[src/rtl/divider_inv_pkg.sv]
// divider_inv_pkg: shared widths and FSM state type for the divider inverse checker
package divider_inv_pkg;
  localparam int W = 8;
  localparam int NW = 2 * W;
  localparam int IW = $clog2(W);
  localparam int AW = 32;
  typedef enum logic [1:0] {IDLE, MUL, DONE} state_t;
endpackage

[src/rtl/divider_array_inverse_check_seq_if.sv]
// divider_array_inverse_check_seq_if: operand/result handshake bundle of the inverse checker
interface divider_array_inverse_check_seq_if;
  import divider_inv_pkg::*;
  logic in_valid;
  logic in_ready;
  logic [W-1:0] q;
  logic [W-1:0] d;
  logic [W-1:0] r;
  logic [NW-1:0] n_ref;
  logic out_valid;
  logic out_ready;
  logic [NW-1:0] n_hat;
  logic [NW-1:0] abs_err;
  logic mismatch;
  modport master(output in_valid, q, d, r, n_ref, out_ready, input in_ready, out_valid, n_hat, abs_err, mismatch);
  modport slave(input in_valid, q, d, r, n_ref, out_ready, output in_ready, out_valid, n_hat, abs_err, mismatch);
endinterface

[src/rtl/divider_inv_absdiff.sv]
// divider_inv_absdiff: combinational unsigned |a-b| over NW bits
module divider_inv_absdiff
  import divider_inv_pkg::*;
(
  input  logic [NW-1:0] a_i,
  input  logic [NW-1:0] b_i,
  output logic [NW-1:0] y_o
);
  assign y_o = (a_i >= b_i) ? a_i - b_i : b_i - a_i;
endmodule

[src/rtl/divider_array_inverse_check_seq.sv]
// divider_array_inverse_check_seq: rebuilds n_hat=q*d+r by shift-add and reports |n_ref-n_hat|; DIV_INV_ERR_ACCUM_EN adds error statistics
module divider_array_inverse_check_seq
  import divider_inv_pkg::*;
(
  input  logic clk,
  input  logic rst,
  divider_array_inverse_check_seq_if.slave bus
`ifdef DIV_INV_ERR_ACCUM_EN
  ,
  input  logic err_clr,
  output logic [AW-1:0] err_sum,
  output logic [NW-1:0] err_max,
  output logic [AW-1:0] sample_cnt
`endif
);
  state_t state_q;
  logic [IW-1:0] i_q;
  logic [W-1:0] q_q;
  logic [NW-1:0] acc_q, acc_d, mcand_q, nref_q, n_hat_q, abs_err_q, diff;
  logic mismatch_q, out_valid_q, in_ready_q;
  assign acc_d = q_q[i_q] ? acc_q + (mcand_q << i_q) : acc_q;
  divider_inv_absdiff u_diff (.a_i(nref_q), .b_i(acc_q), .y_o(diff));
  always_ff @(posedge clk or posedge rst) begin
    if (rst) begin
      state_q <= IDLE;
      i_q <= '0;
      q_q <= '0;
      acc_q <= '0;
      mcand_q <= '0;
      nref_q <= '0;
      n_hat_q <= '0;
      abs_err_q <= '0;
      mismatch_q <= 1'b0;
      out_valid_q <= 1'b0;
      in_ready_q <= 1'b0;
    end else begin
      case (state_q)
        IDLE: begin
          if (bus.in_valid && in_ready_q) begin
            q_q <= bus.q;
            acc_q <= NW'(bus.r);
            mcand_q <= NW'(bus.d);
            nref_q <= bus.n_ref;
            i_q <= '0;
            in_ready_q <= 1'b0;
            state_q <= MUL;
          end else begin
            in_ready_q <= 1'b1;
          end
        end
        MUL: begin
          acc_q <= acc_d;
          i_q <= i_q + 1'b1;
          if (i_q == IW'(W - 1)) state_q <= DONE;
        end
        DONE: begin
          // first DONE cycle captures the final sum; later cycles hold it until accepted
          if (!out_valid_q) begin
            n_hat_q <= acc_q;
            abs_err_q <= diff;
            mismatch_q <= |diff;
            out_valid_q <= 1'b1;
          end else if (bus.out_ready) begin
            out_valid_q <= 1'b0;
            in_ready_q <= 1'b1;
            state_q <= IDLE;
          end
        end
        default: state_q <= IDLE;
      endcase
    end
  end
  assign bus.in_ready = in_ready_q;
  assign bus.out_valid = out_valid_q;
  assign bus.n_hat = n_hat_q;
  assign bus.abs_err = abs_err_q;
  assign bus.mismatch = mismatch_q;
`ifdef DIV_INV_ERR_ACCUM_EN
  logic [AW-1:0] sum_q, cnt_q;
  logic [NW-1:0] max_q;
  logic [AW:0] sum_d;
  assign sum_d = {1'b0, sum_q} + (AW + 1)'(abs_err_q);
  always_ff @(posedge clk or posedge rst) begin
    if (rst || err_clr) begin
      sum_q <= '0;
      max_q <= '0;
      cnt_q <= '0;
    end else if (out_valid_q && bus.out_ready) begin
      sum_q <= sum_d[AW] ? '1 : sum_d[AW-1:0];
      max_q <= (abs_err_q > max_q) ? abs_err_q : max_q;
      cnt_q <= &cnt_q ? cnt_q : cnt_q + 1'b1;
    end
  end
  assign err_sum = sum_q;
  assign err_max = max_q;
  assign sample_cnt = cnt_q;
`endif
endmodule

[src/flat_wrapper.sv]
// flat-port wrapper written by rule: the top's interface ports become plain ports
module divider_array_inverse_check_seq_flat import divider_inv_pkg::*;
  (clk, rst, bus_in_valid, bus_q, bus_d, bus_r, bus_n_ref, bus_out_ready, bus_in_ready, bus_out_valid, bus_n_hat, bus_abs_err, bus_mismatch);
  divider_array_inverse_check_seq_if bus_i ();
  input  logic clk;
  input  logic rst;
  input wire logic [$bits(bus_i.in_valid)-1:0] bus_in_valid;
  input wire logic [$bits(bus_i.q)-1:0] bus_q;
  input wire logic [$bits(bus_i.d)-1:0] bus_d;
  input wire logic [$bits(bus_i.r)-1:0] bus_r;
  input wire logic [$bits(bus_i.n_ref)-1:0] bus_n_ref;
  input wire logic [$bits(bus_i.out_ready)-1:0] bus_out_ready;
  output wire logic [$bits(bus_i.in_ready)-1:0] bus_in_ready;
  output wire logic [$bits(bus_i.out_valid)-1:0] bus_out_valid;
  output wire logic [$bits(bus_i.n_hat)-1:0] bus_n_hat;
  output wire logic [$bits(bus_i.abs_err)-1:0] bus_abs_err;
  output wire logic [$bits(bus_i.mismatch)-1:0] bus_mismatch;
  assign bus_i.in_valid = bus_in_valid;
  assign bus_i.q = bus_q;
  assign bus_i.d = bus_d;
  assign bus_i.r = bus_r;
  assign bus_i.n_ref = bus_n_ref;
  assign bus_i.out_ready = bus_out_ready;
  assign bus_in_ready = bus_i.in_ready;
  assign bus_out_valid = bus_i.out_valid;
  assign bus_n_hat = bus_i.n_hat;
  assign bus_abs_err = bus_i.abs_err;
  assign bus_mismatch = bus_i.mismatch;
  divider_array_inverse_check_seq u_core (.clk(clk), .rst(rst), .bus(bus_i));
endmodule
[config.mk]
export PLATFORM = ihp-sg13g2
export DESIGN_NAME = divider_array_inverse_check_seq_flat
export DESIGN_NICKNAME = d
export VERILOG_FILES = /design/src/rtl/divider_inv_pkg.sv /design/src/rtl/divider_array_inverse_check_seq_if.sv /design/src/rtl/divider_inv_absdiff.sv /design/src/rtl/divider_array_inverse_check_seq.sv /design/src/flat_wrapper.sv
export SDC_FILE = /design/constraint.sdc
export NUM_CORES = 1
export LEC_CHECK = 0
export BUFFER_PORTS_ARGS = -buffer_cell sg13g2_buf_2
export CAP_MARGIN = 20
export CORE_MARGIN = 35
export CORE_UTILIZATION = 53
export CTS_BUF_LIST = sg13g2_buf_2 sg13g2_buf_4 sg13g2_buf_8
export CTS_CLUSTER_DIAMETER = 30
export CTS_CLUSTER_SIZE = 5
export DETAILED_ROUTE_END_ITERATION = 8
export PLACE_DENSITY_LB_ADDON = 0.1
export SLEW_MARGIN = 20
export SYNTH_ARGS = -nofsm -noshare
export SYNTH_HDL_FRONTEND = slang
export SYNTH_SLANG_ARGS = --single-unit
[constraint.sdc]
create_clock -name clk -period 6.5 [get_ports clk]
set_input_delay 0.975 -clock clk [delete_from_list [all_inputs] [get_ports clk]]
set_output_delay 0.975 -clock clk [all_outputs]
set_load 0.05 [all_outputs]
[ihp-sg13g2_excerpts/config.mk]
# Some lines of ihp-sg13g2/config.mk
# A value set with ?= is a default, which the design's own settings replace.
export DONT_USE_CELLS += \
sg13g2_lgcp_1 \
sg13g2_sighold \
sg13g2_slgcp_1 \
sg13g2_dfrbp_2
export MIN_ROUTING_LAYER    ?= Metal2
export MAX_ROUTING_LAYER    ?= Metal5
[ihp-sg13g2_excerpts/tech.lef]
# Some lines of ihp-sg13g2/lef/sg13g2_tech.lef
LAYER Metal1
  TYPE ROUTING ;
  DIRECTION HORIZONTAL ;
  PITCH 0.42 ;
  WIDTH 0.16 ;
END Metal1
LAYER Metal2
  TYPE ROUTING ;
  DIRECTION VERTICAL ;
  PITCH 0.48 ;
  WIDTH 0.20 ;
END Metal2
LAYER Metal3
  TYPE ROUTING ;
  DIRECTION HORIZONTAL ;
  PITCH 0.42 ;
  WIDTH 0.20 ;
END Metal3
LAYER Metal4
  TYPE ROUTING ;
  DIRECTION VERTICAL ;
  PITCH 0.48 ;
  WIDTH 0.20 ;
END Metal4
LAYER Metal5
  TYPE ROUTING ;
  DIRECTION HORIZONTAL ;
  PITCH 0.42 ;
  WIDTH 0.20 ;
END Metal5
# Some lines of ihp-sg13g2/lef/sg13g2_stdcell.lef
SITE CoreSite
  CLASS CORE ;
  SIZE 0.48 BY 3.78 ;
END CoreSite
[ihp-sg13g2_excerpts/setRC.tcl]
# Some lines of ihp-sg13g2/setRC.tcl
# kohm/um and pF/um, for estimates until the routed wires are extracted.
set_layer_rc -layer Metal2 -resistance 2.53519E-03 -capacitance 1.69121E-04
set_layer_rc -layer Metal3 -resistance 1.54329E-03 -capacitance 1.82832E-04
set_layer_rc -layer Metal4 -resistance 6.31424E-04 -capacitance 1.66454E-04
set_layer_rc -layer Metal5 -resistance 6.84051E-04 -capacitance 8.57431E-05
set_wire_rc -signal -resistance 2.07259E-03 -capacitance 1.73072E-04
set_wire_rc -clock -resistance 2.48603E-03 -capacitance 1.44812E-04
[ihp-sg13g2_excerpts/cells.lib]
/* Parts of the Liberty data used for synthesis and timing (excerpt, values as in the source).
   Cells: for some kinds of gate, the type with the most instances after synthesis of the first run.
   Some cells of the worst setup path after layout of the first run are included. Some of that
   path's arcs have their delay table, with only the index points near the path's slews and loads.
   Where several tables fit an arc's edges, the slowest sets its delay; tables that set no delay on
   this path are left out. Other cells, attributes and tables are omitted. */
/* ihp-sg13g2/lib/sg13g2_stdcell_typ_1p20V_25C.lib */
library (sg13g2_stdcell_typ_1p20V_25C) {
  delay_model : table_lookup;
  capacitive_load_unit (1,pf);
  leakage_power_unit : "1pW";
  time_unit : "1ns";
  voltage_unit : "1V";
  nom_temperature : 25;
  nom_voltage : 1.2;
  operating_conditions (sg13g2_stdcell_typ_1p20V_25C) {
    process : 1;
    temperature : 25;
    voltage : 1.2;
  }
  lu_table_template (TIMING_DELAY_7x7ds1) {
    variable_1 : input_net_transition;
    variable_2 : total_output_net_capacitance;
  }
  cell (sg13g2_a21oi_1) {
    area : 9.072;
    pin (Y) {
      direction : "output";
      function : "!((A1*A2)+B1)";
      timing () {
        related_pin : "B1";
        timing_sense : negative_unate;
        timing_type : combinational;
        when : "(A1 * !A2)";
        cell_fall (TIMING_DELAY_7x7ds1) {
          index_1 ("0.0966, 0.174");
          index_2 ("0.001, 0.0234, 0.039");
          values ( \
            "0.0440485, 0.120523, 0.158282", \
            "0.0556424, 0.155019, 0.199287" \
          );
        }
      }
    }
    pin (A1) {
      direction : "input";
      capacitance : 0.00301392;
    }
    pin (A2) {
      direction : "input";
      capacitance : 0.00304949;
    }
    pin (B1) {
      direction : "input";
      capacitance : 0.00287829;
    }
  }
  cell (sg13g2_and4_1) {
    area : 14.5152;
    pin (X) {
      direction : "output";
      function : "(A*B*C*D)";
      timing () {
        related_pin : "D";
        timing_sense : positive_unate;
        timing_type : combinational;
        cell_fall (TIMING_DELAY_7x7ds1) {
          index_1 ("0.0186, 0.0966, 0.174");
          index_2 ("0.001, 0.0234, 0.039");
          values ( \
            "0.0755129, 0.13527, 0.170896", \
            "0.115428, 0.175677, 0.211323", \
            "0.143619, 0.205319, 0.240922" \
          );
        }
      }
    }
    pin (A) {
      direction : "input";
      capacitance : 0.00236977;
    }
    pin (B) {
      direction : "input";
      capacitance : 0.00249579;
    }
    pin (C) {
      direction : "input";
      capacitance : 0.00249119;
    }
    pin (D) {
      direction : "input";
      capacitance : 0.00249915;
    }
  }
  cell (sg13g2_buf_1) {
    area : 7.2576;
    pin (X) {
      direction : "output";
      function : "A";
      timing () {
        related_pin : "A";
        timing_sense : positive_unate;
        timing_type : combinational;
        cell_rise (TIMING_DELAY_7x7ds1) {
          index_1 ("0.0186, 0.0966, 0.174, 0.3294, 0.6408");
          index_2 ("0.001, 0.0234, 0.039, 0.0648");
          values ( \
            "0.0497009, 0.115315, 0.158891, 0.230819", \
            "0.0829743, 0.149228, 0.192875, 0.26469", \
            "0.103788, 0.170779, 0.214343, 0.286279", \
            "0.132908, 0.202704, 0.246186, 0.317797", \
            "0.172056, 0.249008, 0.292117, 0.363637" \
          );
        }
      }
    }
    pin (A) {
      direction : "input";
      capacitance : 0.00226339;
    }
  }
  cell (sg13g2_dfrbpq_1) {
    area : 48.9888;
    cell_leakage_power : 510.516;
    pin (Q) {
      direction : "output";
      function : "IQ";
    }
    pin (CLK) {
      direction : "input";
      capacitance : 0.00276968;
    }
    pin (D) {
      direction : "input";
      capacitance : 0.00141962;
    }
    pin (RESET_B) {
      direction : "input";
      capacitance : 0.00508666;
    }
    ff (IQ,IQN) {
      clear : "RESET_B'";
      clocked_on : "CLK";
      next_state : "D";
    }
  }
  cell (sg13g2_mux2_1) {
    area : 18.144;
    pin (X) {
      direction : "output";
      function : "(!S*A0)+(S*A1)";
      timing () {
        related_pin : "S";
        timing_sense : positive_unate;
        timing_type : combinational;
        when : "(!A0 * A1)";
        cell_rise (TIMING_DELAY_7x7ds1) {
          index_1 ("0.0186, 0.0966, 0.174, 0.3294, 0.6408");
          index_2 ("0.001, 0.0234, 0.039");
          values ( \
            "0.0808728, 0.150152, 0.193838", \
            "0.113414, 0.183284, 0.227079", \
            "0.136715, 0.207691, 0.251577", \
            "0.171314, 0.244714, 0.288712", \
            "0.219989, 0.299167, 0.343024" \
          );
        }
      }
      timing () {
        related_pin : "S";
        timing_sense : negative_unate;
        timing_type : combinational;
        when : "(A0 * !A1)";
        cell_rise (TIMING_DELAY_7x7ds1) {
          index_1 ("0.0186, 0.0966, 0.174, 0.3294");
          index_2 ("0.001, 0.0234");
          values ( \
            "0.115562, 0.184804", \
            "0.148863, 0.218209", \
            "0.169573, 0.238893", \
            "0.198968, 0.268352" \
          );
        }
      }
    }
    pin (A0) {
      direction : "input";
      capacitance : 0.00278055;
    }
    pin (A1) {
      direction : "input";
      capacitance : 0.00288461;
    }
    pin (S) {
      direction : "input";
      capacitance : 0.00505031;
    }
  }
  cell (sg13g2_nand2_1) {
    area : 7.2576;
    cell_leakage_power : 81.2456;
    pin (Y) {
      direction : "output";
      function : "!(A*B)";
    }
    pin (A) {
      direction : "input";
      capacitance : 0.00288593;
    }
    pin (B) {
      direction : "input";
      capacitance : 0.00297812;
    }
  }
  cell (sg13g2_nor4_2) {
    area : 21.7728;
    pin (Y) {
      direction : "output";
      function : "!(A+B+C+D)";
      timing () {
        related_pin : "B";
        timing_sense : negative_unate;
        timing_type : combinational;
        cell_rise (TIMING_DELAY_7x7ds1) {
          index_1 ("0.0186, 0.0966");
          index_2 ("0.001, 0.0468");
          values ( \
            "0.106402, 0.381209", \
            "0.131772, 0.407908" \
          );
        }
      }
    }
    pin (A) {
      direction : "input";
      capacitance : 0.00575888;
    }
    pin (B) {
      direction : "input";
      capacitance : 0.00571716;
    }
    pin (C) {
      direction : "input";
      capacitance : 0.00567206;
    }
    pin (D) {
      direction : "input";
      capacitance : 0.00553397;
    }
  }
  cell (sg13g2_o21ai_1) {
    area : 9.072;
    cell_leakage_power : 126.64;
    pin (Y) {
      direction : "output";
      function : "!((A1+A2)*B1)";
    }
    pin (A1) {
      direction : "input";
      capacitance : 0.00337155;
    }
    pin (A2) {
      direction : "input";
      capacitance : 0.0033406;
    }
    pin (B1) {
      direction : "input";
      capacitance : 0.00320963;
    }
  }
}
* Word-level counts from Yosys, hierarchy flattened
Cells that the tools add are included.
** Word-level totals
- Register bits :: 88
- Input bits :: 44
- Word-level logic and storage cells :: 57
** Cells by class
- Add/sub/neg operators :: 4
- Order comparisons :: 2
- Equality and inequality tests :: 8
- Shifts and indexed selects :: 1
- Multiplexer cells :: 19
- Bitwise logic cells :: 1
- Reduce and logical (&&, ||, !) cells :: 11
** Operator list (count)
- $mux W16 :: 3
- $pmux W16 S2 :: 1
- $sub A16 B16 Y16 :: 2
- $add A16 B16 Y16 :: 1
- $ge A16 B16 Y1 :: 1
- $reduce_or A16 Y1 :: 1
- $shl A8 B3 Y16 :: 1
- $mux W2 :: 4
- $ne A2 B1 Y1 const B :: 4
- $mux W1 :: 6
- $pmux W2 S3 :: 1
- $pmux W3 S2 :: 1
- $reduce_and A2 Y1 :: 3
- $reduce_and A3 Y1 :: 2
- $lt A3 B4 Y1 const B :: 1
- $reduce_and A4 Y1 :: 1
- $reduce_bool A2 Y1 :: 2
- $add A3 B1 Y3 const B :: 1
- $bmux W1 S3 :: 1
- $eq A3 B3 Y1 const B :: 1
- $mux W3 :: 1
- $eq A2 B1 Y1 const B :: 1
- $eq A2 B2 Y1 const B :: 1
- $logic_not A2 Y1 :: 1
- 4 further kinds :: 4

* Depth between registers and ports, before layout
Gate-level depths: netlist of the first run.
- Depth in word-level cells :: 4
- Depth in mapped cells :: 16
- Gate-level depth less buffers :: 12

* Hierarchy
A second synthesis of the first run with hierarchy kept.
** Unflattened totals
- Cells, all modules :: 748
- Area, all modules :: 11713.2 um2
** Modules (own cells, without submodules)
- divider_array_inverse_check_seq :: times used 1, cells an instance 465, area an instance 8919.2 um2
- divider_inv_absdiff :: times used 1, cells an instance 283, area an instance 2794.0 um2

* Worst setup path after synthesis of the first run
No wires, ideal clock.
- Path type :: reg-to-reg
- Start :: reg u_core.acc_q[10]
- End :: reg u_core.abs_err_q[13], in the netlist u_core.bus.abs_err[13]
- Arrival time :: 1.932 ns
- Required time :: 6.382 ns
- Slack :: 4.450 ns
- Cell stages (with the launch flop) :: 15
- Buffers on the path :: 2
- Path through :: dfrbpq_1 -> buf_16 -> xnor2_1 -> nand4_1 -> or3_1 -> nor4_2 -> o21ai_1 -> o21ai_1 -> buf_8 -> o21ai_1 -> o21ai_1 -> o21ai_1 -> a221oi_1 -> xnor2_1 -> mux2_1
** On the way
- Word-level cells in the longest chain between the ends :: 2
** Ends and longest elaborated chain
- from (decl) :: RTL line divider_array_inverse_check_seq.sv:19 : logic [NW-1:0] acc_q, acc_d, mcand_q, nref_q, n_hat_q, abs_err_q, diff;
- from (signal assigned) :: RTL line divider_array_inverse_check_seq.sv:41 : acc_q <= NW'(bus.r);
- $sub A16 B16 Y16 or $ge A16 B16 Y1 (tied branches) :: RTL line divider_inv_absdiff.sv:9 : assign y_o = (a_i >= b_i) ? a_i - b_i : b_i - a_i;
- $mux W16 * :: RTL line divider_inv_absdiff.sv:9
- to (signal assigned) :: RTL line divider_array_inverse_check_seq.sv:60 : abs_err_q <= diff;
- to (decl) :: RTL line divider_array_inverse_check_seq.sv:19
Mark *: on every way between the ends. The rest lies on a longest branch, timed or not.
A chain may end at the register's enable or synchronous reset.

* Worst setup path in the final report of the first run
- Start :: reg u_core.i_q[1]
- End :: reg u_core.acc_q[15]
** On the way
- Word-level cells in the longest chain between the ends :: 4
** Ends and longest elaborated chain
- from (decl) :: RTL line divider_array_inverse_check_seq.sv:17 : logic [IW-1:0] i_q;
- from (signal assigned) :: RTL line divider_array_inverse_check_seq.sv:53 : i_q <= i_q + 1'b1;
- $shl A8 B3 Y16 or $bmux W1 S3 (tied branches) :: RTL line divider_array_inverse_check_seq.sv:21 : assign acc_d = q_q[i_q] ? acc_q + (mcand_q << i_q) : acc_q;
- $add A16 B16 Y16 or $mux W1 (tied branches) :: RTL line divider_array_inverse_check_seq.sv:21
- $mux W16 or $ne A2 B1 Y1 (tied branches)
- $pmux W16 S2 or $reduce_and A3 Y1 (tied branches)
Several ways; a longest one is shown, not always the timed one. The select of a mux whose other input is x is not followed.

* Cells and area after synthesis of the first run, for the excerpt's cell types
** Cells by type
- o21ai_1 :: count 95, total area 861.8 um2
- nand2_1 :: count 95, total area 689.5 um2
- dfrbpq_1 :: count 88, total area 4311.0 um2
- mux2_1 :: count 62, total area 1124.9 um2
- a21oi_1 :: count 38, total area 344.7 um2
- buf_1 :: count 37, total area 268.5 um2
- nor4_2 :: count 4, total area 87.1 um2
- and4_1 :: count 2, total area 29.0 um2
- types not in the excerpt (25) :: count 339, total area 3628.0 um2
- total :: count 760, total area 11344.7 um2

* Cell delays on the worst setup path of the routed design of the first run
Loads are pin plus wire capacitance. Wire resistance can move a delay away from a plain table lookup.
** Launch
- Path type :: reg-to-reg
- Launch clock arrival :: 0.2269 ns
** Arcs
- dfrbpq_1 :: timing arc CLK to Q, edge in and out rise to rise, wire delay to the input 0.0000 ns, slew at the input 0.0299 ns, load 0.0147 pF, arc delay 0.2018 ns
- buf_1 :: timing arc A to X, edge in and out rise to rise, wire delay to the input 0.0001 ns, slew at the input 0.0682 ns, load 0.0303 pF, arc delay 0.1561 ns
- buf_1 :: timing arc A to X, edge in and out rise to rise, wire delay to the input 0.0001 ns, slew at the input 0.1295 ns, load 0.0423 pF, arc delay 0.2110 ns
- mux2_1 :: timing arc S to X, edge in and out rise to rise, wire delay to the input 0.0000 ns, slew at the input 0.1776 ns, load 0.0127 pF, arc delay 0.1744 ns
- a22oi_1 :: timing arc B1 to Y, edge in and out rise to fall, wire delay to the input 0.0001 ns, slew at the input 0.0700 ns, load 0.0174 pF, arc delay 0.1302 ns
- a21oi_1 :: timing arc A2 to Y, edge in and out fall to rise, wire delay to the input 0.0002 ns, slew at the input 0.1473 ns, load 0.0190 pF, arc delay 0.2094 ns
- a221oi_1 :: timing arc C1 to Y, edge in and out rise to fall, wire delay to the input 0.0002 ns, slew at the input 0.1848 ns, load 0.0043 pF, arc delay 0.0793 ns
- and4_1 :: timing arc D to X, edge in and out fall to fall, wire delay to the input 0.0000 ns, slew at the input 0.1239 ns, load 0.0063 pF, arc delay 0.1398 ns
- nor4_2 :: timing arc B to Y, edge in and out fall to rise, wire delay to the input 0.0000 ns, slew at the input 0.0344 ns, load 0.0213 pF, arc delay 0.2334 ns
- buf_1 :: timing arc A to X, edge in and out rise to rise, wire delay to the input 0.0002 ns, slew at the input 0.2302 ns, load 0.0224 pF, arc delay 0.1794 ns
- a21oi_1 :: timing arc B1 to Y, edge in and out rise to fall, wire delay to the input 0.0001 ns, slew at the input 0.1005 ns, load 0.0038 pF, arc delay 0.0543 ns
- nor4_1 :: timing arc A to Y, edge in and out fall to rise, wire delay to the input 0.0000 ns, slew at the input 0.0485 ns, load 0.0134 pF, arc delay 0.2727 ns
- nor3_1 :: timing arc C to Y, edge in and out rise to fall, wire delay to the input 0.0003 ns, slew at the input 0.2727 ns, load 0.0130 pF, arc delay 0.1320 ns
- nand2b_1 :: timing arc B to Y, edge in and out fall to rise, wire delay to the input 0.0001 ns, slew at the input 0.0957 ns, load 0.0058 pF, arc delay 0.0692 ns
- o21ai_1 :: timing arc A2 to Y, edge in and out rise to fall, wire delay to the input 0.0001 ns, slew at the input 0.0511 ns, load 0.0085 pF, arc delay 0.0822 ns
- mux2_1 :: timing arc S to X, edge in and out fall to rise, wire delay to the input 0.0001 ns, slew at the input 0.0688 ns, load 0.0017 pF, arc delay 0.1393 ns
** At the end point
- Arrival time :: 2.6929 ns
- Required time :: 6.6121 ns
- Slack :: 3.9192 ns

==> impl_metrics.py, run 1 <==
metrics = {
    "die": {
        "rows": 37,
        "io_pins": 79,
        "die_width_um": 216,
        "die_h_um": 216,
        "core_mm2": 0.0204,
        "die_area_mm2": 0.0468,
        "tapCellCount": 0,
        "start_util_pct": 55.6,
    },
    "power_and_ir_drop": {
        "leakage_nw": 573,
        "power_density_mw_per_mm2": 274,
        "p_clk_share_pct": 10.0,
        "power_frac_seq_pct": 36.3,
        "ir_drop_uv": 2850,
        "p_switching_w": 0.00137,
        "p_sw_share_pct": 40.6,
        "power.internal_w": 0.00199,
        "combPwrFrac_pct": 53.7,
    },
    "sta": {
        "fin_setup_tns_ns": 0,
        "worst_pin_slew_ns": 0.724,
        "skew_ns": 0.00602,
        "final_max_slew_viol_count": 0,
        "drv_fanout": 1,
        "max_clock_freq_mhz": 387,
        "rsz0062_at_grt": "no",
        "period_share_pct": 39.7,
        "slew_headroom_pct": 71.1,
        "period_minus_slack_ns": 2.58,
        "finalSetupViolCount": 0,
        "finalHoldViolCount": 0,
    },
    "final_layout": {
        "finalNetCount": 900,
        "syn_to_final_growth_pct": 8.03,
        "diodes": 0,
        "drive_gt1_share_pct": 11.6,
        "fillers": 1116,
        "stdcell_count": 862,
        "final_cell_mix": "95 x nand2_1, 95 x o21ai_1, 88 x dfrbpq_1",
    },
    "grt": {
        "grt_util_all_layers_pct": 6.58,
        "grt_pass1_vias": 5527,
        "grt_pass1_wl_mm": 36.8,
        "antenna_found_initial": 0,
        "grt-ovfl-total": 0,
        "grt_max_degree": 17,
    },
    "cts": {
        "cts_resized": 0,
        "cts_tree": "built",
        "cts_max_level": 4,
        "clockBufferDepth": 2,
        "holdBufCountCts": 0,
        "ctsRootBufferMaster": "buf_8",
        "cts_setup_buffers": 0,
        "cts_buffers": 17,
        "clk_pin_slew_ns": 0.03,
        "clock_latency_ns": 0.23,
        "clock_sinks": 88,
    },
    "worst_hold_path": {
        "hold-path-endpoint": "u_core.bus.n_hat[9]",
        "min-delay-start": "u_core.bus.n_hat[9]",
        "hp-class": "reg -> reg",
        "whs_path_depth": 2,
    },
    "logic_synthesis": {
        "ys.flop_type": "dfrbpq_1",
        "synth_nets": 804,
        "netlist_instances": 760,
        "synth_area_mm2": 0.0113,
        "avgSynthCellArea_um2": 14.9,
        "yosysSeqAreaShare_pct": 38.0,
        "synth_warnings": 1,
        "ys_seq_elements": 88,
        "ys_types": 33,
    },
    "worst_setup_path": {
        "critical_path.cell_chain": "buf_1 > buf_1 > mux2_1 > a22oi_1 > a21oi_1 > a221oi_1 > and4_1 > nor4_2 > buf_1 > a21oi_1 > nor4_1 > nor3_1 > nand2b_1 > o21ai_1 > mux2_1",
        "crit_start": "u_core.i_q[1]",
        "end_kind": "register",
        "rr_startpoint": "u_core.i_q[1]",
        "crit_top_cell": "buf_1",
        "crit_slowest_cell": "nor4_1",
        "crit_fanout": 7,
        "timing.rr.end": "u_core.acc_q[15]",
        "crit_type": "reg -> reg",
        "reg2reg_depth": 15,
        "arrival_ns": 2.69,
        "max_stage_delay_ns": 0.27,
        "r2r_slack_ns": 3.92,
        "critPathRequiredTime_ns": 6.61,
        "start_kind": "register",
    },
    "drt": {
        "drtIter0Drc": 330,
        "vias": 5632,
        "totalWireLength_mm": 23.8,
        "ant_nets": 0,
        "drt_pass1_iterations": 5,
        "drc": 0,
        "wire_per_inst_um": 27.7,
        "vias_per_cell": 6.53,
    },
    "placed_design": {
        "gp_congestion": 0.526,
        "portBuffers": 78,
        "post-dp-hpwl_mm": 19.5,
        "post-place-cells": 837,
    },
    "run": {
        "cap_viol_max_count": 0,
    },
    "status": {
        "outcome": "finished with violations",
        "violations": "max-fanout violations",
    },
}
==> cell families (layout without fill, tap and decap cells) <==
| kind of cell | Yosys count | count (layout) | synth area share (%) |
|---|---|---|---|
| buf+inv | 97 | 199 | 7.72 |
| simple gates | 297 | 297 | 22.5 |
| flops | 88 | 88 | 38.0 |
| compound gates | 181 | 181 | 15.9 |
| xor+xnor | 28 | 28 | 3.58 |
| mux | 69 | 69 | 12.3 |
==> flip-flops by register name, summed over array words and instances (netlist names) <==
signal                count
u_core.mcand_q            8
u_core.bus.out_valid      1
u_core.state_q            2
u_core.i_q                3
u_core.bus.in_ready       1
u_core.bus.mismatch       1
u_core.q_q                8
u_core.acc_q             16
u_core.nref_q            16
u_core.bus.abs_err       16
u_core.bus.n_hat         16
==> final cells by class <==
cell class                      count  area, um2  area share, %
Clock buffer                       17        401           3.27
Clock inverter                      8       43.5          0.355
Inverter                           34        185           1.51
Multi-Input combinational cell    575       6160           50.2
Sequential cell                    88       4310           35.2
Timing Repair Buffer              140       1160           9.44
==> critical path, delay by kind of cell (launching register included) <==
kind	cells	cell delay, ns
mux	2	0.31
buf+inv	3	0.55
simple gates	5	0.84
compound gates	5	0.55
flops	1	0.20
==> Yosys cell counts, types with 2 or more instances <==
library cell | instances | area (um2)
a21o_1 | 12 | 152
and3_1 | 5 | 63.5
nand3_1 | 13 | 118
mux2_1 | 62 | 1120
nand2b_1 | 27 | 245
o21ai_1 | 95 | 862
a22oi_1 | 20 | 217
nor2_1 | 67 | 486
nor4_2 | 4 | 87.1
a221oi_1 | 16 | 232
inv_1 | 34 | 185
or3_1 | 5 | 63.5
nor3_1 | 13 | 118
or4_1 | 2 | 29.0
buf_4 | 9 | 131
mux4_1 | 7 | 267
nor2b_1 | 21 | 191
and2_1 | 17 | 154
buf_8 | 7 | 165
dfrbpq_1 | 88 | 4310
nand3b_1 | 3 | 38.1
buf_2 | 9 | 81.6
or2_1 | 7 | 63.5
xnor2_1 | 14 | 203
and4_1 | 2 | 29.0
buf_1 | 37 | 269
a21oi_1 | 38 | 345
xor2_1 | 14 | 203
nor4_1 | 8 | 87.1
nand4_1 | 7 | 76.2
nand2_1 | 95 | 689
==> metal layers <==
metal | global-route usage [%] | up-vias | wire length (um)
Metal5 | 0 | - | 0
Metal4 | 0.0725 | 0 | 798
Metal3 | 10.9 | 135 | 10900
Metal2 | 15.8 | 2603 | 12100
Metal1 | - | 2894 | -
==> through the flow <==
stage / setup slack, ns / total power (W) / area, um2 / hold slack, ns / util (%)
2_1_floorplan: 3.80 / 0.00267 / 11300 / 0.299 / -
3_3_place_gp: 4.07 / 0.00297 / 11800 / 0.272 / 57.9
3_5_place_dp: 3.96 / 0.00302 / 11800 / 0.275 / 57.9
4_1_cts: 3.94 / 0.00336 / 12300 / 0.283 / 60.1
5_1_grt: 3.71 / 0.00358 / 12300 / 0.291 / 60.1
6_report: 3.92 / 0.00336 / 12300 / 0.279 / 60.1
==> worst max-delay path by stage <==
stage                                  end  slack, ns
final                     u_core.acc_q[15]       3.92
after floorplan            u_core.acc_q[0]       3.80
after detailed placement  u_core.acc_q[15]       3.96
after global placement    u_core.acc_q[15]       4.07
after global routing      u_core.acc_q[15]       3.71
after CTS                 u_core.acc_q[15]       3.94
==> power by group through the flow <==
stage / registers, W / logic, W / clock network (W)
after floorplan: 0.00129 / 0.00138 / 0
after global placement: 0.00122 / 0.00175 / 0
after detailed placement: 0.00123 / 0.00179 / 0
after CTS: 0.00122 / 0.00179 / 0.000344
after global routing: 0.00125 / 0.00197 / 0.000364
final: 0.00122 / 0.00180 / 0.000336
Power figures use the tool's default switching activity.
==> run 2, diff against run 1 <==
Clock period 6.5 ns to 2.2 ns, I/O delays scaled along.
==> run 2 against run 1 <==
Effect of this change: the run still ends with max-fanout violations unresolved; register-to-register slack lost 3.9 ns; clock skew barely moved; die area unchanged; worst hold slack barely moved; sequential share of layout area fell by 2.0 points; first-iteration DRC count up 2.7%; critical path depth is 1 higher; cell count grew 8.9%; cell area rose by 6.6%; non-clock buffer count rose by 77.
==> impl_metrics.py, run 2 (same netlist as run 1, synthesis figures left out) <==
metrics = {
    "worst_setup_path": {
        "crit_slowest_cell": "nor4_2",
        "critPathRequiredTime_ns": 2.28,
        "crit_type": "reg -> reg",
        "arrival_ns": 2.24,
        "start_kind": "register",
        "critical_path.cell_chain": "buf_2 > nor2b_2 > a22oi_1 > buf_1 > o21ai_1 > o21ai_1 > and4_1 > nor4_2 > buf_2 > a21o_1 > nand4_1 > nand4_1 > buf_2 > buf_1 > nand3_1 > o21ai_1",
        "crit_fanout": 4,
        "max_stage_delay_ns": 0.22,
        "end_kind": "register",
    },
    "die": {
        "tapCellCount": 0,
        "die_area_mm2": 0.0468,
        "io_pins": 79,
        "rows": 37,
        "core_mm2": 0.0204,
        "die_width_um": 216,
        "die_h_um": 216,
        "start_util_pct": 55.6,
    },
    "grt": {
        "antenna_found_initial": 0,
        "grt_max_degree": 17,
        "grtUsagemetal4_pct": 0,
        "grt_use_metal3_pct": 11.4,
        "grt_pass1_wl_mm": 38.8,
        "top_usage_layer": "Metal2",
        "grt_util_all_layers_pct": 7.00,
        "grt-ovfl-total": 0,
        "grt_use_metal2_pct": 17.2,
        "grt_pass1_vias": 5841,
    },
    "run": {
        "cap_viol_max_count": 0,
    },
    "sta": {
        "max_clock_freq_mhz": 463,
        "rsz0062_at_grt": "yes",
        "period_minus_slack_ns": 2.16,
        "slew_headroom_pct": 79.1,
        "worst_pin_slew_ns": 0.523,
        "fin_setup_tns_ns": 0,
        "skew_ns": 0.00554,
        "final_max_slew_viol_count": 0,
        "fin_ws_ns": 0.0411,
        "drv_fanout": 1,
        "finalHoldViolCount": 0,
        "finalSetupViolCount": 0,
        "period_share_pct": 98.1,
    },
    "cts": {
        "cts_tree": "built",
        "clock_sinks": 88,
        "clk_pin_slew_ns": 0.03,
        "clockBufferDepth": 2,
        "cts_max_level": 4,
        "clock_latency_ns": 0.24,
        "ctsRootBufferMaster": "buf_8",
        "cts_buffers": 17,
    },
    "drt": {
        "ant_nets": 0,
        "drtIter0Drc": 339,
        "drc": 0,
        "drt_pass1_iterations": 5,
        "vias": 6011,
        "totalWireLength_mm": 25.4,
        "wire_per_inst_um": 27.1,
        "vias_per_cell": 6.40,
    },
    "placed_design": {
        "gp_congestion": 0.533,
        "portBuffers": 78,
        "post-dp-hpwl_mm": 20.6,
        "dp_slack_ns": -0.0173,
        "post-place-cells": 888,
    },
    "final_layout": {
        "final_cell_mix": "120 x buf_1, 95 x o21ai_1, 94 x nand2_1",
        "diodes": 0,
        "layout_commonest_cell": "buf_1",
        "finalNetCount": 977,
        "syn_to_final_growth_pct": 15.2,
        "drive_gt1_share_pct": 16.6,
        "stdcell_count": 939,
    },
    "status": {
        "outcome": "finished with violations",
        "violations": "max-fanout violations",
    },
    "worst_hold_path": {
        "hp-class": "reg -> reg",
    },
}
## run 2: changes by cell type in the layout (fill, tap and decap cells not counted), moves of 7 or more
cell,change
buf_1,+58
buf_2,+11
dfrbpq_1,-12
dfrbpq_2,+12
nor2b_1,-7
nor2b_2,+7
## run 2: final timing paths
kind / cells past startpoint / slack, ns / to / startpoint
worst max-delay path: 16 / 0.04 / u_core.acc_q[13] / u_core.i_q[0]
worst min-delay path: 2 / 0.28 / u_core.bus.abs_err[12] / u_core.bus.abs_err[12]
worst max register to register: 16 / 0.04 / u_core.acc_q[13] / u_core.i_q[0]
worst min register to register: 2 / 0.28 / u_core.bus.abs_err[12] / u_core.bus.abs_err[12]
max in group asynchronous: 4 / 1.12 / u_core.bus.abs_err[0] / rst
min in group asynchronous: 2 / 0.53 / u_core.acc_q[13] / rst
## run 2: metal layers
metal | wire (um) | share of wire, % | vias to the layer above
Metal5 | 19 | 0.075 | -
Metal4 | 814 | 3.2 | 2
Metal3 | 11300 | 44 | 180
Metal2 | 13300 | 52 | 2764
Metal1 | - | - | 3065
## run 2: critical path, delay by kind of cell (launching register included)
kind / cells / cell delay [ns]
and+or+nand+nor: 6 / 0.72
AOI/OAI and AO/OA: 5 / 0.56
DFF: 1 / 0.20
buffers and inverters: 5 / 0.52
## run 2: area by class of cell
type / instances / area, um2
Multi-Input combinational cell: 575 / 6250
Timing Repair Buffer: 217 / 1850
Sequential cell: 88 / 4330
Fill cell: 1086 / 7340
Clock buffer: 17 / 401
Inverter: 34 / 192
Clock inverter: 8 / 43.5
## run 2: timing repair
action                     in CTS  in global routing
pin swaps                       2                 34
setup endpoints to repair       2                 13
hold buffers                    0                  0
resized for setup               2                 49
setup buffers                   2                 24
## run 2: stage by stage
stage	util, %	instance area, um2	hold slack (ns)
after floorplan	-	11300	0.299
after global placement	60.0	12300	0.272
after detailed placement	60.0	12300	0.275
after CTS	62.3	12700	0.260
after global routing	64.0	13100	0.259
final	64.0	13100	0.279
Power of run 2 is not shown: default switching activity piles up to over one toggle a cycle in this logic, so the estimate is an artifact.
==> run 3, diff against run 2 <==
Settings changed: CORE_MARGIN 35 to 20, SYNTH_HIERARCHICAL from default to 1.
==> run 3 against run 2 <==
Effect of this change: the run still ends with max-fanout violations unresolved; wire length down 4.3%; maximum frequency down 0.58%; worst hold slack better by 0.0014 ns; flip-flop and latch count unchanged; clock skew up 0.0032 ns; worst setup slack worse by 0.013 ns; first-iteration DRC count up 11%; register-to-register slack about the same; die area down 24%; largest cell class unchanged; core utilization down 0.48 points; critical path type unchanged; cell count up 1.1%; global-route usage up 1.9 points.
==> impl_metrics.py, run 3 <==
metrics = {
    "status": {
        "outcome": "finished with violations",
        "violations": "max-fanout violations",
    },
    "grt": {
        "antenna_found_initial": 0,
        "grt_util_all_layers_pct": 8.94,
        "grt-ovfl-total": 0,
        "grt_pass1_wl_mm": 37.7,
        "grt_pass1_vias": 5873,
        "grt_max_degree": 17,
    },
    "logic_synthesis": {
        "ys.flop_type": "dfrbpq_1",
        "avgSynthCellArea_um2": 15.7,
        "ys_seq_elements": 88,
        "synth_warnings": 5,
        "synth_area_leaders": "dfrbpq_1 37%, mux2_1 12%, o21ai_1 5.0%, nand2_1 3.7%, a21oi_1 3.3%",
        "yosysSeqAreaShare_pct": 36.8,
        "ys_types": 42,
        "netlist.area_leader.share_pct": 36.8,
        "synth_most_common_cell": "dfrbpq_1",
        "synth_area_mm2": 0.0117,
        "synth_nets": 792,
        "yosysTopAreaCell": "dfrbpq_1",
        "synthTopCellsByCount": "88 x dfrbpq_1, 79 x mux2_1, 65 x o21ai_1",
        "netlist_instances": 748,
    },
    "die": {
        "tapCellCount": 0,
        "start_util_pct": 55.0,
        "io_pins": 79,
        "rows": 38,
        "die_h_um": 189,
        "die_width_um": 189,
        "core_mm2": 0.0213,
        "die_area_mm2": 0.0356,
    },
    "worst_setup_path": {
        "critPathRequiredTime_ns": 2.32,
        "timing.rr.end": "u_core/bus.mismatch",
        "reg2reg_depth": 14,
        "arrival_ns": 2.29,
        "start_kind": "register",
        "crit_type": "reg -> reg",
        "end_kind": "register",
        "rr_startpoint": "u_core/nref_q[3]",
        "crit_end": "u_core/bus.mismatch",
        "crit_start": "u_core/nref_q[3]",
        "r2r_slack_ns": 0.03,
        "crit_fanout": 6,
    },
    "cts": {
        "cts_buffers": 17,
        "cts_tree": "built",
        "clock_latency_ns": 0.24,
        "clk_pin_slew_ns": 0.03,
        "clock_sinks": 88,
        "ctsRootBufferMaster": "buf_8",
        "cts_max_level": 4,
        "clockBufferDepth": 2,
    },
    "sta": {
        "finalSetupViolCount": 0,
        "slew_headroom_pct": 80.0,
        "period_minus_slack_ns": 2.17,
        "period_share_pct": 98.7,
        "finalHoldViolCount": 0,
        "skew_ns": 0.00875,
        "rsz0062_at_grt": "yes",
        "final_max_slew_viol_count": 0,
        "max_clock_freq_mhz": 460,
        "worst_pin_slew_ns": 0.500,
        "drv_fanout": 1,
    },
    "final_layout": {
        "multi_input_area_mm2": 0.00678,
        "final_cell_mix": "120 x buf_1, 90 x buf_2, 77 x mux2_1",
        "syn_to_final_growth_pct": 15.6,
        "fin_util_pct": 63.6,
        "stdcell_count": 949,
        "finalNetCount": 987,
        "diodes": 0,
        "fillers": 1133,
        "layout_commonest_cell": "buf_1",
        "seq_area_mm2": 0.00434,
        "drive_gt1_share_pct": 17.1,
    },
    "placed_design": {
        "gp_congestion": 0.497,
        "post-place-cells": 891,
        "portBuffers": 78,
        "post-dp-hpwl_mm": 19.3,
    },
    "drt": {
        "drc": 0,
        "wire_per_inst_um": 25.6,
        "vias": 6195,
        "drt_pass1_iterations": 4,
        "drtIter0Drc": 376,
        "ant_nets": 0,
        "totalWireLength_mm": 24.3,
        "vias_per_cell": 6.53,
    },
    "worst_hold_path": {
        "hp-class": "in -> reg",
    },
    "run": {
        "cap_viol_max_count": 0,
    },
}
==> run 3: cell type report <==
| type | instances | area share [%] |
|---|---|---|
| multi-input combinational | 582 | 50.1 |
| sequential | 88 | 32.0 |
| timing repair buffer | 213 | 12.9 |
| clock buffer | 17 | 2.96 |
| inverter | 41 | 1.73 |
| clock inverter | 8 | 0.322 |
==> run 3: cell families after synthesis <==
group	count (synthesis)	share of synthesized area, %
and+or+nand+nor	294	22.9
AOI/OAI and AO/OA	166	14.9
muxes	92	15.5
DFF	88	36.8
buffers and inverters	78	6.17
xor gates and xnor gates	30	3.72
==> run 3: how the worst min path moves through the flow <==
stage / depth (start not counted) / end / start / slack (ns)
2_1_floorplan: 1 / u_core/nref_q[11] / u_core/nref_q[11] / 0.30
3_3_place_gp: 2 / u_core/bus.out_valid / u_core/bus.out_valid / 0.30
3_5_place_dp: 1 / u_core/state_q[0] / u_core/state_q[0] / 0.30
4_1_cts: 2 / u_core/nref_q[1] / bus_n_ref[1] / 0.25
5_1_grt: 2 / u_core/nref_q[0] / bus_n_ref[0] / 0.24
6_report: 2 / u_core/mcand_q[4] / bus_d[4] / 0.28
==> run 3: routing by layer <==
metal | global-route usage, % | wire length, um | part of all wire (%)
Metal2 | 23.9 | 13600 | 56
Metal3 | 13.1 | 9670 | 40
Metal4 | 0.0125 | 1120 | 4.6
Metal5 | 0 | 0 | 0
==> run 3: critical path, cell delays in order, from the launching register on <==
cell and delay (ns):
dfrbpq_2 0.21, nand2b_2 0.10, nand4_1 0.18, nor4_2 0.21, nor2_2 0.08, buf_2 0.09
a21oi_2 0.10, a21o_2 0.16, buf_1 0.08, and4_1 0.14, a22oi_1 0.08, xor2_1 0.15
nor4_1 0.19, nand4_1 0.14, mux2_1 0.13
==> run 3: through the flow <==
step / setup TNS [ns] / worst slack, ns / hold slack (ns) / instance area [um2]
2_1_floorplan: 0 / 0.141 / 0.298 / 11700
3_3_place_gp: -0.0422 / -0.0422 / 0.302 / 12700
3_5_place_dp: -0.0573 / -0.0275 / 0.300 / 12700
4_1_cts: 0 / 0.0105 / 0.247 / 13200
5_1_grt: -0.197 / -0.0576 / 0.245 / 13500
6_report: 0 / 0.0284 / 0.281 / 13500
==> run 3: repair_timing <==
action | CTS | global route
cloned | 0 | 0
hold buffers | 0 | 0
pin swaps | 4 | 42
setup buffers | 4 | 29
endpoints found under the setup margin | 5 | 6
resized for setup | 3 | 35
Power of run 3 is left out for the same reason.
